## src/rtl/core_insn_queue.sv

```systemverilog
// Halfword instruction queue between fetch and decode: splits each fetched
// hi/lo pair into 16-bit entries, buffers them circularly and issues one per cycle.
module core_insn_queue #(
    parameter int DEPTH_ORDER = 3
) (
    input  logic        clk,
    input  logic        rst,
    input  logic        flush,
    input  logic        in_valid,
    input  logic        in_lo_skip,
    input  logic [15:0] in_lo_insn,
    input  logic [15:0] in_hi_insn,
    input  logic [30:0] in_lo_pc,
    input  logic [30:0] in_hi_pc,
    output logic        stall,
    output logic        out_valid,
    output logic [15:0] out_insn,
    output logic [30:0] out_pc,
    input  logic        out_ready
);

    localparam int DEPTH = 1 << DEPTH_ORDER;
    localparam int CNT_W = DEPTH_ORDER + 1;
    localparam logic [CNT_W-1:0]       STALL_LEVEL = CNT_W'(DEPTH - 1);
    localparam logic [CNT_W-1:0]       CNT_ZERO    = CNT_W'(32'd0);
    localparam logic [CNT_W-1:0]       CNT_ONE     = CNT_W'(32'd1);
    localparam logic [CNT_W-1:0]       CNT_TWO     = CNT_W'(32'd2);
    localparam logic [DEPTH_ORDER-1:0] PTR_ZERO    = DEPTH_ORDER'(32'd0);
    localparam logic [DEPTH_ORDER-1:0] PTR_ONE     = DEPTH_ORDER'(32'd1);

    logic [15:0]            insn_mem_r [DEPTH];
    logic [30:0]            pc_mem_r   [DEPTH];
    logic [DEPTH_ORDER-1:0] rd_ptr_r;
    logic [DEPTH_ORDER-1:0] wr_ptr_r;
    logic [CNT_W-1:0]       count_r;

    logic                   push_s;
    logic                   pop_s;
    logic [CNT_W-1:0]       push_cnt_s;
    logic [CNT_W-1:0]       pop_cnt_s;
    logic [CNT_W-1:0]       count_next_s;
    logic [DEPTH_ORDER-1:0] wr_ptr_inc_s;
    logic [DEPTH_ORDER-1:0] hi_idx_s;
    logic [DEPTH_ORDER-1:0] wr_ptr_next_s;
    logic [DEPTH_ORDER-1:0] rd_ptr_next_s;

    // Handshake decode; stall looks only at the registered count so fetch never sees a ready loop.
    always_comb begin
        stall     = (count_r >= STALL_LEVEL);
        out_valid = (count_r != CNT_ZERO) && !flush;
        push_s    = in_valid && !stall && !flush;
        pop_s     = out_valid && out_ready;
    end

    // Occupancy and pointer arithmetic; pointers wrap naturally at DEPTH.
    always_comb begin
        push_cnt_s = CNT_ZERO;
        pop_cnt_s  = CNT_ZERO;
        if (push_s) begin
            if (in_lo_skip) begin
                push_cnt_s = CNT_ONE;
            end else begin
                push_cnt_s = CNT_TWO;
            end
        end else begin
            push_cnt_s = CNT_ZERO;
        end
        if (pop_s) begin
            pop_cnt_s = CNT_ONE;
        end else begin
            pop_cnt_s = CNT_ZERO;
        end
        count_next_s  = count_r + push_cnt_s - pop_cnt_s;
        wr_ptr_inc_s  = wr_ptr_r + PTR_ONE;
        hi_idx_s      = in_lo_skip ? wr_ptr_r : wr_ptr_inc_s;
        wr_ptr_next_s = wr_ptr_r + push_cnt_s[DEPTH_ORDER-1:0];
        rd_ptr_next_s = rd_ptr_r + pop_cnt_s[DEPTH_ORDER-1:0];
    end

    // Pointer and occupancy registers; reset outranks flush, flush outranks traffic.
    always_ff @(posedge clk) begin
        if (rst) begin
            rd_ptr_r <= PTR_ZERO;
            wr_ptr_r <= PTR_ZERO;
            count_r  <= CNT_ZERO;
        end else if (flush) begin
            rd_ptr_r <= PTR_ZERO;
            wr_ptr_r <= PTR_ZERO;
            count_r  <= CNT_ZERO;
        end else begin
            rd_ptr_r <= rd_ptr_next_s;
            wr_ptr_r <= wr_ptr_next_s;
            count_r  <= count_next_s;
        end
    end

    // Entry storage is left unreset; the low half lands first so it issues first.
    always_ff @(posedge clk) begin
        if (push_s && !rst) begin
            if (!in_lo_skip) begin
                insn_mem_r[wr_ptr_r] <= in_lo_insn;
                pc_mem_r[wr_ptr_r]   <= in_lo_pc;
            end
            insn_mem_r[hi_idx_s] <= in_hi_insn;
            pc_mem_r[hi_idx_s]   <= in_hi_pc;
        end
    end

    // Head entry, read straight from storage with no input bypass.
    always_comb begin
        out_insn = insn_mem_r[rd_ptr_r];
        out_pc   = pc_mem_r[rd_ptr_r];
    end

endmodule

```

## config.mk

```make
export PLATFORM = asap7
export DESIGN_NAME = core_insn_queue
export DESIGN_NICKNAME = d
export VERILOG_FILES = /design/src/rtl/core_insn_queue.sv
export SDC_FILE = /design/constraint.sdc
export NUM_CORES = 1
export LEC_CHECK = 0
export BUFFER_PORTS_ARGS = -buffer_cell BUFx4_ASAP7_75t_R
export CAP_MARGIN = 20
export CORE_UTILIZATION = 55
export CORNER = WC
export CTS_CLUSTER_DIAMETER = 10
export CTS_CLUSTER_SIZE = 14
export DETAILED_ROUTE_END_ITERATION = 6
export GPL_ROUTABILITY_DRIVEN = 0
export PLACE_DENSITY = 0.83
export SYNTH_ARGS = -nofsm -noshare
export SYNTH_HDL_FRONTEND = slang
export SYNTH_SLANG_ARGS = --single-unit
```

## constraint.sdc

```tcl
# times in ps, capacitances in fF
create_clock -name clk -period 950 [get_ports clk]
set_input_delay 47.5 -clock clk [delete_from_list [all_inputs] [get_ports clk]]
set_output_delay 47.5 -clock clk [all_outputs]
set_load 0.5 [all_outputs]
```

* After elaboration in Yosys (flattened, before gate mapping) *
Memory sizes are Yosys's and may differ from the RTL's. A register that Yosys moved wholly into a read port is not among the register bits.
Index checks and enable logic that the tools add are counted.

operators by class
  add/subtract/negate cells = 5
  order comparisons = 1
  mux-type cells = 11
  reduce and logical (&&, ||, !) cells = 10

operator list
  operator                                                                              count
  3-bit 2-to-1 mux                                                                      3
  3-bit adder                                                                           2
  1-bit 2-to-1 mux                                                                      6
  1-bit logical AND                                                                     5
  4-bit adder                                                                           1
  4-bit by 3-bit greater-or-equal comparator with 1-bit output (second input constant)  1
  4-bit 2-to-1 mux                                                                      1
  4-bit nonzero test                                                                    1
  4-bit subtractor                                                                      1
  3-bit by 1-bit adder with 3-bit output (second input constant)                        1
  1-bit logical NOT                                                                     3
  2-bit 2-to-1 mux                                                                      1
  2-bit OR reduction                                                                    1

word-level totals
  flip-flop bits (word level) = 10
  RAM bits = 376
  input port bits = 100
  output and inout port bits = 49
  word-level logic and storage cells = 32
  memories = 2

memory list
  memory      depth  width  rd ports  clocked after memory_dff  wr ports  line  text
  pc_mem_r    8      31     1         1                         2         32    logic [30:0] pc_mem_r [DEPTH];
  insn_mem_r  8      16     1         1                         2         31    logic [15:0] insn_mem_r [DEPTH];

* Logic depth before layout (Yosys ltp) *
Gate-level depths: netlist of the first run.

  word-level depth = 7
  depth in mapped cells = 10

* Worst setup path after synthesis of the first run *
OpenSTA, ideal clock, no wires.

  kind = register to register
  from = register count_r[2]
  to = register count_r[2]
  setup time = 28.4 ps
  arrival time = 486.4 ps
  data required time = 921.6 ps
  setup slack = 435.1 ps
  cell stages (with the launch flop) = 10
  path buffers = 1
  cell sequence = DFFHQNx1 -> OA31x2 -> AND3x1 -> BUFx6f -> AND2x2 -> XNOR2x2 -> FAx1 -> XOR2x2 -> XNOR2x2 -> AND2x2

on the way
  longest elaborated chain between the ends = 7
  elaborated cells on any way between the ends = 11

RTL lines
  element                                                       line  text
  start: declaration                                            35    logic [CNT_W-1:0] count_r;
  start signal: assignment                                      93    count_r <= count_next_s;
  4-bit by 3-bit greater-or-equal comparator with 1-bit output  49    stall = (count_r >= STALL_LEVEL);
  1-bit logical NOT                                             51    push_s = in_valid && !stall && !flush;
  1-bit logical AND (2 in a row)                                51
  4-bit 2-to-1 mux                                              59    if (push_s) begin
  4-bit adder                                                   73    count_next_s = count_r + push_cnt_s - pop_cnt_s;
  4-bit subtractor (*)                                          73

Mark *: on every way between the ends. The rest lies on a longest branch, timed or not.
A chain may end at the register's enable or synchronous reset.

==> results of run 1 <==
[final cells by class]
cell class | instances | area share [%]
clock inverter | 1 | 0.03914
multi-input combinational | 1838 | 50.99
timing repair buffer | 484 | 10.92
tap | 184 | 1.440
sequential | 386 | 30.25
clock buffer | 46 | 2.893
inverter | 294 | 3.468
[synthesized netlist by cell type, types with 2 or more instances]
master,number
DFFHQNx1,386
OA21x2,356
NAND2x1,314
BUFx2,307
INVx1,294
AOI21x1,227
AO21x1,205
OA211x2,190
OR3x1,152
AND3x1,71
AOI22x1,58
AO221x1,53
NOR2x1,51
OR2x2,49
OAI22x1,47
BUFx3,29
OAI21x1,23
BUFx6f,14
AND2x2,12
XNOR2x2,6
AND4x1,5
OR4x1,5
BUFx12f,4
XOR2x2,4
BUFx4f,3
AND5x2,2
[state kept, by name, summed over array words and instances, names as in the netlist]
register    cells
rd_ptr_r        3
count_r         4
insn_mem_r    128
pc_mem_r      248
wr_ptr_r        3
[through the flow]
step	setup slack (ps)	power (mW)
3_3_place_gp	258.3	0.6643
6_report	152.3	1.002
4_1_cts	170.3	0.9966
2_1_floorplan	435.1	0.6267
3_5_place_dp	246.6	0.6674
5_1_grt	141.8	1.021
[logic make-up after synthesis]
group | after synthesis | synth area share [%]
adder cells (fa/ha/maj) | 2 | 0.09759
AO/OA/AOI/OAI | 1160 | 37.49
AND/OR/NAND/NOR | 666 | 17.19
XOR/XNOR | 10 | 0.4667
buffers and inverters | 651 | 11.99
flip-flops | 386 | 32.75
[report_power, final]
group	total [mW]	switching, mW	internal (mW)	leakage (nW)
Combinational	0.208	0.0827	0.121	3500
Sequential	0.466	0.0274	0.438	1240
Clock	0.328	0.143	0.184	229
Total	1.00	0.253	0.743	4970
[critical path, stage by stage (launching register included)]
cell and delay [ps]:
DFFHQNx3 166, INVx3 83, BUFx3 102, OA211x2 100, AO21x1 41, OA21x2 41, BUFx4 41
[layer usage]
| layer | part of all wire [%] | global-route usage (%) |
|---|---|---|
| M3 | 50 | 31.97 |
| M2 | 30 | 34.47 |
| M5 | 2.8 | 2.475 |
| M4 | 17 | 3.526 |
| M7 | 0.085 | 0.1220 |
| M6 | 0.075 | 0.02545 |
[worst paths after layout]
| check | end | slack [ps] |
|---|---|---|
| worst min register to register | insn_mem_r[2][4] | 78 |
| worst min-delay path | pc_mem_r[0][0] | 7 |
| worst max register to register | insn_mem_r[3][7] | 173 |
| worst max-delay path | out_insn[12] | 152 |
==> impl_metrics.json, run 1 <==
{
  "dieArea_um2": 728.7,
  "grt_first_pass_wirelength_mm": 14.06,
  "worstReg2RegStart": "wr_ptr_r[0]",
  "postCtsSetupBuffers": 0,
  "synth_cell_types": 34,
  "multiInputGateArea_um2": 189.9,
  "synthesis.nets": 2976,
  "startpoint_type": "flop",
  "reg2reg_depth": 8,
  "stdcell_area_um2": 372.5,
  "cts_tree": "built",
  "post_dp_cell_area_um2": 340.9,
  "ys_async_sr_fraction_pct": 0,
  "fmax_mhz": 1254,
  "critPathArrivalTime_ps": 750,
  "die_x_um": 27.00,
  "yosysWarnings": 1,
  "critPathLaunch": "rd_ptr_r[0]",
  "final.min_clock_period_ps": 797.7,
  "cts_num_sinks": 386,
  "power_density_nw_per_um2": 2690,
  "routedWlPerCell_um": 2.905,
  "synth.avg_cell_area_um2": 0.1195,
  "grt_overflow": 0,
  "n_antenna_cell": 0,
  "ant_nets": 0,
  "yosysSeqAreaShare_pct": 32.75,
  "hold_slack_ps": 6.687,
  "cts_buffers": 31,
  "worst_pin_slew_ps": 282.5,
  "netlist_area_um2": 343.6,
  "path_class": "reg -> out",
  "timing.final.crit_share_pct": 83.97,
  "nFillCells": 3009,
  "max_cap_viol_count": 0,
  "hold_class": "in -> reg",
  "synth_flop_cell": "DFFHQNx1",
  "slew_viol_final": 0,
  "regArea_um2": 112.7,
  "htree_levels": 1,
  "area_growth_pct": 8.392,
  "wl_m2_mm": 2.826,
  "dieHeight_um": 27.00,
  "slew_headroom_pct": 11.72,
  "dp.cells": 2905,
  "final_util_pct": 60.10,
  "synthTopCellsByArea": "DFFHQNx1, OA21x2, NAND2x1, AOI21x1, BUFx2",
  "m3WireLength_mm": 4.656,
  "port_buffers": 148,
  "postCtsHoldBufs": 279,
  "hold_depth": 5,
  "drc": 0,
  "cts_root_buf": "BUFx8",
  "endpoint_kind": "primary output",
  "fin_skew_ps": 15.92,
  "min_from": "in_lo_pc[0]",
  "synth-seq-cells": 386,
  "grt_pass1_vias": 25440,
  "peakVddDrop_v": 0.001302,
  "fp-row-count": 92,
  "ctsLongestPathBuffers": 3,
  "drive_gt1_share_pct": 38.14,
  "rsz0062_at_grt": "no",
  "dr_wl_m4_mm": 1.626,
  "drt_iter0_markers": 779,
  "status": "complete, no violations",
  "hold_viol": 0,
  "setup_viol": 0,
  "clkTransAtPathRegs_ps": 21,
  "grt_max_degree": 88,
  "insertion_delay_ps": 149,
  "layout_common_cells": "DFFHQNx1, OA21x2, BUFx2",
  "crit_fanout": 47,
  "viasPerCell": 8.805,
  "finalSetupTns_ps": 0,
  "worstPathRequired_ps": 903,
  "hpwl_mm": 5.284,
  "first_pass_iters": 6,
  "final_common_cell": "DFFHQNx1",
  "syn-instance-count": 2875,
  "ctsResizeCount": 0,
  "initial_utilization_pct": 55.45,
  "grt_use_total_pct": 15.00,
  "synth_top_area_share_pct": 32.75,
  "finalNonFillerCells": 3233,
  "layout.nets": 3136,
  "io_pins": 149,
  "core_um2": 619.7,
  "routed_wl_mm": 9.392,
  "leakage_nw": 4970,
  "post-synth-top-area-cell": "DFFHQNx1",
  "vias": 28470
}
Power figures use the tool's default switching activity.
==> run 2, diff against run 1 <==
clock period = 820 ps   (was 950 ps; I/O delays follow)
==> run 2 against run 1 <==
  * Cell area rose by 0.43%
  * Flip-flop and latch count is the same
  * Register-to-register slack worse by 59 ps
  * Non-clock buffer count increased by 13
  * Worst setup slack got worse by 79 ps
  * Clock skew fell by 0.87 ps
  * Clock power is 17% higher
  * Clock-buffer cell count increased by 10
  * Highest routed layer is now M6
==> impl_metrics.json, run 2 (same netlist as run 1, synthesis figures left out) <==
{
  "drive_gt1_share_pct": 38.61,
  "htree_levels": 1,
  "core_um2": 619.7,
  "final_common_cell": "DFFHQNx1",
  "cp_slowest_cell": "DFFHQNx3",
  "dieArea_um2": 728.7,
  "drc": 0,
  "max_stage_delay_ps": 206,
  "clkPwrFrac_pct": 32.9,
  "die_x_um": 27.00,
  "finalSetupTns_ps": 0,
  "startpoint_type": "flop",
  "setup_viol": 0,
  "reg2reg_slack_ps": 115,
  "fin_skew_ps": 15.06,
  "viasPerCell": 8.744,
  "leakage_nw": 5001,
  "critPathArrivalTime_ps": 706,
  "regMostFlops": "pc_mem_r",
  "dieHeight_um": 27.00,
  "rsz0062_at_grt": "no",
  "nFillCells": 3041,
  "path_cells": "BUFx5 > NAND2x1 > OA211x2 > OR3x1 > OA21x2 > BUFx4",
  "area_growth_pct": 8.859,
  "vias": 28470,
  "routedWlPerCell_um": 2.866,
  "critPathBufInv": 2,
  "largestRegisters": "pc_mem_r x248, insn_mem_r x128, count_r x4",
  "final.min_clock_period_ps": 746.9,
  "hold_slack_ps": 2.959,
  "regArea_um2": 112.7,
  "slew_viol_final": 0,
  "p_switching_mw": 0.2933,
  "power_mw": 1.164,
  "p_seq_share_pct": 46.4,
  "comb_power_share_pct": 20.7,
  "grt_use_total_pct": 14.95,
  "initial_utilization_pct": 55.45,
  "power_density_nw_per_um2": 3112,
  "ctsResizeCount": 0,
  "status": "complete, no violations",
  "crit_family": "flip-flops",
  "insertion_delay_ps": 146,
  "endpoint_kind": "primary output",
  "path_class": "reg -> out",
  "cts_num_sinks": 386,
  "cts_root_buf": "BUFx8",
  "largest_register_ffs": 248,
  "cts_buffers": 31,
  "drt_iter0_markers": 846,
  "grt_overflow": 0,
  "internal-power_mw": 0.8657,
  "n_antenna_cell": 0,
  "hpwl_mm": 5.392,
  "timing.final.crit_share_pct": 91.08,
  "routed_wl_mm": 9.332,
  "layout_common_cells": "DFFHQNx1, OA21x2, BUFx2",
  "grt_max_degree": 97,
  "io_pins": 149,
  "crit_fanout": 47,
  "worstPathRequired_ps": 779,
  "grt_first_pass_wirelength_mm": 14.01,
  "multiInputGateArea_um2": 189.9,
  "cts_tree": "built",
  "switching_share_pct": 25.20,
  "layout.nets": 3149,
  "hold_viol": 0,
  "grt_pass1_vias": 25880,
  "fp-row-count": 92,
  "max_cap_viol_count": 0,
  "first_pass_iters": 5,
  "port_buffers": 148,
  "hold_class": "in -> reg",
  "ant_nets": 0,
  "fmax_mhz": 1339,
  "ctsLongestPathBuffers": 3,
  "peakVddDrop_v": 0.001651,
  "slew_headroom_pct": 14.34,
  "worst_pin_slew_ps": 274.1,
  "clkTransAtPathRegs_ps": 21
}
==> run 2: layout make-up <==
| class | instances | area share, % |
|---|---|---|
| clock buffer | 56 | 3.028 |
| clock inverter | 1 | 0.01949 |
| inverter | 294 | 3.453 |
| multi-input combinational | 1838 | 50.77 |
| sequential | 386 | 30.12 |
| tap | 184 | 1.434 |
| timing repair buffer | 497 | 11.18 |
==> run 2: worst paths after layout <==
path	from	to	cells past startpoint
setup / recovery	rd_ptr_r[1]	out_pc[15]	6
hold / removal	in_lo_pc[18]	pc_mem_r[0][18]	5
setup reg to reg	wr_ptr_r[0]	pc_mem_r[4][29]	5
hold reg to reg	pc_mem_r[2][0]	pc_mem_r[2][0]	1
==> run 2: worst min-delay path, cell delays in order <==
cell	delay (ps)
BUFx2	23
BUFx4	44
INVx1	14
OA211x2	37
AOI21x1	12
==> run 2: through the flow <==
| step | utilization [%] | instance area, um^2 | std cells | setup WS [ps] |
|---|---|---|---|---|
| 3_3_place_gp | 55.14 | 341.7 | 2911 | 154.9 |
| 2_1_floorplan | - | 343.6 | 2875 | 305.1 |
| 3_5_place_dp | 55.14 | 341.7 | 2911 | 143.2 |
| 6_report | 60.36 | 374.1 | 3256 | 73.12 |
| 4_1_cts | 60.33 | 373.9 | 3253 | 87.11 |
| 5_1_grt | 60.36 | 374.1 | 3256 | 62.01 |
==> run 2: power groups by stage <==
stage               Clock (mW)  Combinational (mW)  Sequential (mW)
finish                   0.383               0.241            0.540
global route             0.394               0.251            0.542
CTS                      0.381               0.239            0.540
detailed placement           0               0.220            0.553
global placement             0               0.217            0.551
floorplan                    0               0.177            0.548
==> run 2: routing by layer <==
layer,global-route usage [%],share of wire [%],up-vias,routed length (um)
M7,0.01526,0,-,0
M4,3.579,16,268,1479
M1,-,-,10160,-
M5,2.793,2.8,4,260
M3,33.03,51,2734,4780
M6,0,0.032,0,3
M2,32.70,30,15300,2808
==> run 2: repair_timing <==
action,in CTS,in global routing
hold buffers,285,3
endpoints found under the setup margin,0,0
endpoints found under the hold margin,338,2
setup buffers,0,0
==> run 3, diff against run 2 <==
clock period = 960 ps   (was 820 ps; I/O delays follow)
==> run 3 against run 2 <==
  * Cell area down 0.21%
  * Via count decreased by 0.66%
  * Clock power decreased by 14%
==> impl_metrics.json, run 3 (same netlist as run 1, synthesis figures left out) <==
{
  "routedWlPerCell_um": 2.904,
  "worstReg2RegStart": "wr_ptr_r[0]",
  "stdcell_area_um2": 373.3,
  "final_common_cell": "DFFHQNx1",
  "critPathArrivalTime_ps": 785,
  "nFillCells": 3019,
  "fp-row-count": 92,
  "multiInputGateArea_um2": 189.9,
  "cts_tree": "built",
  "grt_max_degree": 73,
  "drive_gt1_share_pct": 38.41,
  "min_from": "in_hi_pc[3]",
  "final_util_pct": 60.24,
  "startpoint_type": "flop",
  "insertion_delay_ps": 144,
  "vias": 28280,
  "grt_pass1_vias": 25230,
  "largestRegisters": "pc_mem_r x248, insn_mem_r x128, count_r x4",
  "hpwl_mm": 5.311,
  "cts_root_buf": "BUFx8",
  "area_growth_pct": 8.630,
  "first_pass_iters": 6,
  "clkTransAtPathRegs_ps": 21,
  "die_x_um": 27.00,
  "fmax_mhz": 1201,
  "port_buffers": 148,
  "path_class": "reg -> out",
  "hold_depth": 5,
  "leakage_nw": 4984,
  "cts_buffers": 31,
  "max_stage_delay_ps": 172,
  "core_um2": 619.7,
  "initial_utilization_pct": 55.45,
  "slew_viol_final": 0,
  "hold_viol": 0,
  "endpoint_kind": "primary output",
  "largest_register_ffs": 248,
  "worstPathRequired_ps": 912,
  "drc": 0,
  "worst_pin_slew_ps": 292.8,
  "viasPerCell": 8.713,
  "htree_levels": 1,
  "grt_use_total_pct": 15.03,
  "crit_family": "buffers and inverters",
  "status": "complete, no violations",
  "setup_slack_ps": 127.2,
  "cp_slowest_cell": "DFFHQNx3",
  "ant_nets": 0,
  "post_dp_cell_area_um2": 341.1,
  "ctsLongestPathBuffers": 3,
  "postCtsHoldBufs": 281,
  "final.min_clock_period_ps": 832.8,
  "regMostFlops": "pc_mem_r",
  "grt_overflow": 0,
  "finalSetupTns_ps": 0,
  "rsz0062_at_grt": "no",
  "cts_num_sinks": 386,
  "timing.final.crit_share_pct": 86.75,
  "ctsResizeCount": 0,
  "path_cells": "INVx3 > BUFx2 > OA211x2 > AO21x1 > OA21x2 > BUFx4",
  "critPathBufInv": 3,
  "worstReg2RegEnd": "insn_mem_r[2][4]",
  "hold_end": "pc_mem_r[0][3]",
  "power_density_nw_per_um2": 2665,
  "peakVddDrop_v": 0.001665,
  "dieHeight_um": 27.00,
  "io_pins": 149,
  "hold_class": "in -> reg",
  "dieArea_um2": 728.7,
  "setup_viol": 0,
  "hold_slack_ps": 9.780,
  "fin_skew_ps": 13.00,
  "postCtsSetupBuffers": 0,
  "max_cap_viol_count": 0,
  "routed_wl_mm": 9.428,
  "n_antenna_cell": 0,
  "post-place-ws_ps": 247.5,
  "reg2reg_slack_ps": 229,
  "layout_common_cells": "DFFHQNx1, OA21x2, BUFx2",
  "drt_iter0_markers": 890,
  "grt_first_pass_wirelength_mm": 14.02,
  "reg2reg_depth": 7,
  "crit_fanout": 38,
  "slew_headroom_pct": 8.506,
  "layout.nets": 3139,
  "regArea_um2": 112.7
}
==> run 3: cell count changes in the layout (fill, tap and decap cells not counted), sizes merged <==
cell and change:
BUF -10
==> run 3: worst max-delay path by stage <==
stage	slack, ps	from	cells past startpoint	to
finish	127	rd_ptr_r[0]	6	out_insn[8]
global route	109	rd_ptr_r[0]	6	out_insn[8]
CTS	137	rd_ptr_r[0]	6	out_insn[8]
detailed placement	247	wr_ptr_r[0]	7	insn_mem_r[2][4]
global placement	254	wr_ptr_r[0]	7	insn_mem_r[2][0]
floorplan	445	count_r[2]	9	count_r[2]
==> run 3: metal layers <==
metal | GRT usage [%] | wire length, um
M7 | 0 | 0
M6 | 0 | 5
M5 | 2.990 | 299
M4 | 4.391 | 1661
M3 | 31.56 | 4648
M2 | 33.96 | 2814
==> run 3: power by group <==
group	internal, mW	leakage, nW	switching (mW)
clock	0.186	233	0.141
sequential	0.433	1240	0.0272
combinational	0.120	3510	0.0818
==> run 3: per-stage QoR <==
stage / cells / power [mW]
after floorplan: 2875 / 0.6202
after global placement: 2906 / 0.6577
after detailed placement: 2906 / 0.6607
after CTS: 3244 / 0.9905
after global routing: 3246 / 1.015
final: 3246 / 0.9947
==> run 3: final cells by class <==
cell class              count  share of cell area [%]
repair buffers            487                   10.98
multi-input cells        1838                   50.88
clock buffers              56                   3.035
clock inverters             1                 0.02734
flip-flops and latches    386                   30.18
well taps                 184                   1.437
inverters                 294                   3.461
==> run 3: worst min-delay path, delay by kind of cell <==
| kind | cells | cell delay (ps) |
|---|---|---|
| and+or+nand+nor | 1 | 19 |
| buffers and inverters | 2 | 65 |
| AOI/OAI and AO/OA | 2 | 46 |
